[src/rtl/crc_err_rsp_fifo.sv]
// Error-response queue between the CRC engine and the register wrapper.
// Shows one entry at a time in the ERR_FIFO registers; each firmware POP rising edge advances it.
module crc_err_rsp_fifo #(
    parameter int DEPTH = 8,
    parameter int LVL_W = $clog2(DEPTH + 1)
) (
    input  logic             i_sys_clk,
    input  logic             i_sys_arst,
    input  logic             i_push,
    input  logic [7:0]       i_err_rsp_code,
    input  logic [63:0]      i_poly,
    input  logic [31:0]      i_data_addr,
    input  logic [31:0]      i_crc_addr,
    input  logic [1:0]       i_poly_size_sel,
    input  logic [2:0]       i_rpt_num,
    input  logic [15:0]      i_req_id,
    input  logic             i_pop,
    output logic [7:0]       o_crc_err_fifo_pop_err_rsp_code_next,
    output logic [31:0]      o_crc_err_fifo_data0_poly_lsb_next,
    output logic [31:0]      o_crc_err_fifo_data1_poly_msb_next,
    output logic [31:0]      o_crc_err_fifo_data2_data_addr_next,
    output logic [31:0]      o_crc_err_fifo_data3_crc_addr_next,
    output logic [1:0]       o_crc_err_fifo_data4_crc_poly_size_sel_next,
    output logic [2:0]       o_crc_err_fifo_data4_crc_rpt_num_next,
    output logic [15:0]      o_crc_err_fifo_data4_crc_req_id_next,
    output logic             o_crc_err_fifo_pop_valid_wr_enable,
    output logic             o_crc_err_rsp_full_int_lvl,
    output logic [LVL_W-1:0] o_level,
    output logic [7:0]       o_drop_cnt
);

    localparam int PTR_W = $clog2(DEPTH);

    typedef struct packed {
        logic [7:0]  code;
        logic [63:0] poly;
        logic [31:0] data_addr;
        logic [31:0] crc_addr;
        logic [1:0]  size_sel;
        logic [2:0]  rpt_num;
        logic [15:0] req_id;
    } entry_t;

    typedef enum logic [1:0] {
        IDLE     = 2'd0,
        LOAD     = 2'd1,
        WAIT_POP = 2'd2
    } state_t;

    state_t             state_reg, state_next;
    entry_t             mem [DEPTH];
    entry_t             head_reg;
    entry_t             entry_in;
    logic [PTR_W-1:0]   wptr_reg, rptr_reg;
    logic [LVL_W-1:0]   count_reg;
    logic               pop_q_reg;
    logic [7:0]         drop_cnt_reg;
    logic               pop_edge, dequeue, fifo_full, push_ok, drop;

    assign entry_in = '{code: i_err_rsp_code, poly: i_poly, data_addr: i_data_addr,
                        crc_addr: i_crc_addr, size_sel: i_poly_size_sel,
                        rpt_num: i_rpt_num, req_id: i_req_id};

    assign pop_edge  = i_pop & ~pop_q_reg;
    assign fifo_full = (count_reg == LVL_W'(DEPTH));
    // A dequeue in the same cycle frees the slot, so a push at full is still accepted.
    assign push_ok   = i_push & (~fifo_full | dequeue);
    assign drop      = i_push & fifo_full & ~dequeue;

    always_comb begin
        state_next = state_reg;
        dequeue    = 1'b0;
        case (state_reg)
            IDLE: begin
                if (count_reg != '0) begin
                    dequeue    = 1'b1;
                    state_next = LOAD;
                end
            end
            LOAD:     state_next = WAIT_POP;
            WAIT_POP: if (pop_edge) state_next = IDLE;
            default:  state_next = IDLE;
        endcase
    end

    always_ff @(posedge i_sys_clk or posedge i_sys_arst) begin
        if (i_sys_arst) begin
            state_reg <= IDLE;
            pop_q_reg <= 1'b0;
        end else begin
            state_reg <= state_next;
            pop_q_reg <= i_pop;
        end
    end

    // Storage array has no reset; the count alone decides which slots are live.
    always_ff @(posedge i_sys_clk) begin
        if (push_ok) mem[wptr_reg] <= entry_in;
    end

    always_ff @(posedge i_sys_clk or posedge i_sys_arst) begin
        if (i_sys_arst) begin
            wptr_reg     <= '0;
            rptr_reg     <= '0;
            count_reg    <= '0;
            drop_cnt_reg <= '0;
            head_reg     <= '0;
        end else begin
            if (push_ok) wptr_reg <= wptr_reg + PTR_W'(1);
            if (dequeue) begin
                rptr_reg <= rptr_reg + PTR_W'(1);
                head_reg <= mem[rptr_reg];
            end
            case ({push_ok, dequeue})
                2'b10:   count_reg <= count_reg + LVL_W'(1);
                2'b01:   count_reg <= count_reg - LVL_W'(1);
                default: count_reg <= count_reg;
            endcase
            if (drop && drop_cnt_reg != 8'hFF) drop_cnt_reg <= drop_cnt_reg + 8'd1;
        end
    end

    assign o_crc_err_fifo_pop_err_rsp_code_next        = head_reg.code;
    assign o_crc_err_fifo_data0_poly_lsb_next          = head_reg.poly[31:0];
    assign o_crc_err_fifo_data1_poly_msb_next          = head_reg.poly[63:32];
    assign o_crc_err_fifo_data2_data_addr_next         = head_reg.data_addr;
    assign o_crc_err_fifo_data3_crc_addr_next          = head_reg.crc_addr;
    assign o_crc_err_fifo_data4_crc_poly_size_sel_next = head_reg.size_sel;
    assign o_crc_err_fifo_data4_crc_rpt_num_next       = head_reg.rpt_num;
    assign o_crc_err_fifo_data4_crc_req_id_next        = head_reg.req_id;
    assign o_crc_err_fifo_pop_valid_wr_enable          = (state_reg == LOAD);
    assign o_crc_err_rsp_full_int_lvl                  = fifo_full;
    assign o_level                                     = count_reg;
    assign o_drop_cnt                                  = drop_cnt_reg;

endmodule

[config.mk]
export PLATFORM = asap7
export DESIGN_NAME = crc_err_rsp_fifo
export DESIGN_NICKNAME = d
export VERILOG_FILES = /design/src/rtl/crc_err_rsp_fifo.sv
export SDC_FILE = /design/constraint.sdc
export NUM_CORES = 2
export LEC_CHECK = 0
export ABC_CLOCK_PERIOD_IN_PS = 1010
export BUFFER_PORTS_ARGS = -buffer_cell BUFx2_ASAP7_75t_R
export CORE_ASPECT_RATIO = 1.75
export CORE_MARGIN = 2.5
export CORE_UTILIZATION = 45
export CORNER = WC
export DETAILED_ROUTE_END_ITERATION = 12
export PLACE_DENSITY = 0.66
export SETUP_SLACK_MARGIN = 50.0
export SKIP_CTS_REPAIR_TIMING = 1
export SYNTH_ARGS = -nofsm -noshare
export SYNTH_HDL_FRONTEND = slang
export SYNTH_SLANG_ARGS = --single-unit
[constraint.sdc]
# times in ps, capacitances in fF
create_clock -name i_sys_clk -period 1010 [get_ports i_sys_clk]
set_clock_uncertainty 20 [all_clocks]
set_input_delay 151.5 -clock i_sys_clk [delete_from_list [all_inputs] [get_ports i_sys_clk]]
set_output_delay 151.5 -clock i_sys_clk [all_outputs]
set_load 0.5 [all_outputs]
==> results.toml <==
[run_status]
outcome = "finished, violations left"
violations = "max-slew violations"

[synth]
synth_seq_area_share_pct = 44.3
synth-main-ff-cell = "DFFHQNx1"
synthCells = 7211
avgSynthCellArea_um2 = 0.136
synth-seq-cells = 1434
synth_cell_types = 36
synthArstFlopShare_pct = 12.4
syn_area_um2 = 979
synth_warnings = 1

[sta]
tns_ps = 0
fmax_mhz = 1270
max_slew.worst_pin.slew_ps = 335
finalCritPeriodShare_pct = 77.9
slew_headroom_pct = -4.61
rsz0062_at_grt = "false"
hold_viol = 0
setup_viol = 0
drv_slew = 21
final_period_minus_worst_setup_slack_ps = 787

[detailed_routing]
firstDrtPassIters = 6
route.final.wire_length_mm = 25.0
viasPerCell = 8.32
dr.first_iter.drc_count = 1655
remaining_drc_errors = 0
vias = 66047
detail_route.wl_per_cell_um = 3.15
antenna_left = 0

[floorplan]
io_pins = 332
num_rows = 227
start_util_pct = 45.4
die_area_um2 = 2690
core_um2 = 2160
die_h_um = 66.7
fp.dieW_um = 40.3

[clock_network]
cts.htree.levels = 3
clock-root-buffer = "BUFx16f"
cts-buffers-inserted = 75
clock_path_buffers = 3
cts_sinks = 1434
clk_latency_ps = 138
clk_pin_slew_ps = 24
cts_tree = "done"

[critical_path]
cpLargestDelayFamily = "buffers and inverters"
crit_chain = "NAND3x2 -> OA31x2 -> BUFx5 -> BUFx6f -> AOI21x1 -> AO21x2"
cp-start-kind = "flip-flop"
cp_num_buf_inv = 2
reg2reg_from = "o_level[2]"
arrival_ps = 889
end_kind = "flip-flop"
critPathKind = "reg2reg"
cp_slowest_cell = "BUFx5"
critPathMaxStageDelay_ps = 153
reg2regPathDepth = 6
timing.rr.end = "mem[7][40]"
reg2reg_slack_ps = 223
cp_max_fo = 55
required_ps = 1112
cp.depth = 6

[cells_and_area]
multi_input_area_um2 = 453
fillers = 10499
drive_gt1_share_pct = 16.8
register_area_um2 = 434
diodes = 0
max_flop_register = "mem"
fin_cells = 7935
largest_reg_flops = 1256
area_growth_pct = 4.40
nNetsFinal = 7472

[grt]
grtUsagem3_pct = 23.4
grt_use_m4_pct = 2.49
grt_max_degree = 69
track_usage_pct = 10.7
grt_pass1_wl_mm = 36.3
m2_usage_pct = 23.2
busiest_layer = "M3"
overflow = 0
first_global_vias = 60124

[worst_hold_path]
min_path_cells = 2
worstHoldEndpoint = "pop_q_reg"
holdCritPathClass = "in2reg"
hp-start = "i_pop"

[place]
placedCellCount = 7800
dpl.hpwl_mm = 14.9
io_buffers = 331
gp_congestion = 0.553

[flow_run]
drv_cap = 0

[power]
ir_worst_vdd_mv = 2.63
p_leak_nw = 10300
power_density_nw_per_um2 = 7250
Yosys cell counts (all sizes together), types with 4 or more instances:
cell,number,share of area (%)
AO33,314,4.7
OR2,4,0.036
INV,652,2.9
XNOR2,11,0.18
AND3,480,4.3
DFFASRHQN,178,6.9
DFFHQN,1256,37
OA31,160,3.6
BUF,647,6.6
OR4,4,0.042
NOR2,160,1.4
AO21,1257,11
OR3,6,0.054
AND2,14,0.13
NAND2,1420,13
AOI21,628,7.5
worst max path at each step:
stage,from,endpoint,slack (ps)
4_1_cts,o_level[2],mem[7][40],229
6_report,o_level[2],mem[7][40],223
2_1_floorplan,i_sys_arst,o_crc_err_fifo_data0_poly_lsb_next[0],424
3_5_place_dp,o_level[2],mem[7][40],243
3_3_place_gp,o_level[0],mem[7][40],252
5_1_grt,o_level[2],mem[7][40],195
logic make-up after synthesis:
logic type / Yosys count / share of synthesized area (%)
AOI/OAI and AO/OA: 2369 / 27.2
other: 1 / 0.00447
adders and majority gates: 1 / 0.0208
and+or+nand+nor: 2096 / 18.8
DFF: 1434 / 44.3
buffers and inverters: 1299 / 9.49
xor gates and xnor gates: 11 / 0.180
metal layers:
metal	routed length [µm]	share of wire [%]	vias to the layer above
M7	0	0	-
M6	0	0	0
M5	902	3.6	6
M4	2470	9.9	354
M3	12800	51	3856
M2	8780	35	37436
M1	-	-	24395
power by group:
part / leakage [nW] / internal, W / switching (W) / total, W
sequential: 4260 / 0.00256 / 0.000537 / 0.00310
clock: 899 / 0.000691 / 0.000465 / 0.00116
combinational: 5110 / 0.00154 / 0.00161 / 0.00315
total: 10300 / 0.00479 / 0.00261 / 0.00741
area by class of cell:
class	count	area share, %
multi-input combinational	4477	44.3
inverter	652	2.80
sequential	1434	42.4
timing repair buffer	492	4.00
tap	568	1.62
tie	178	0.761
clock buffer	117	3.85
clock inverter	17	0.269
metrics by stage:
step                hold slack (ps)  instance area, µm²  power (W)  worst slack [ps]  util, %
finish                         23.7                1020    0.00741               223     47.4
global route                   10.6                1020    0.00766               195     47.4
CTS                           -23.3                1020    0.00742               229     47.4
detailed placement             70.9                 980    0.00629               243     45.4
global placement               66.6                 980    0.00626               252     45.4
floorplan                      62.1                 987    0.00585               424        -
cells in the final DEF (no fill, tap or decap), drive strengths merged:
master	count
NAND2	1420
AO21	1257
DFFHQN	1256
INV	664
AOI21	628
BUF	609
AND3	480
AO33	314
DFFASRHQN	178
TIEHI	178
NOR2	160
OA31	160
AND2	14
XNOR2	11
OR3	6
CKINVDC	5
OR2	4
OR4	4
AND4	3
OR5	3
OAI21	3
OA211	2
OA21	2
NAND3	1
AOI211	1
AND5	1
AO31	1
AO221	1
FA	1
worst register-to-register path: stages, from the launching register on:
cell	delay [ps]
DFFASRHQNx1	137
NAND3x2	73
OA31x2	139
BUFx5	154
BUFx6f	130
AOI21x1	73
AO21x2	46
Power figures use the tool's default switching activity.
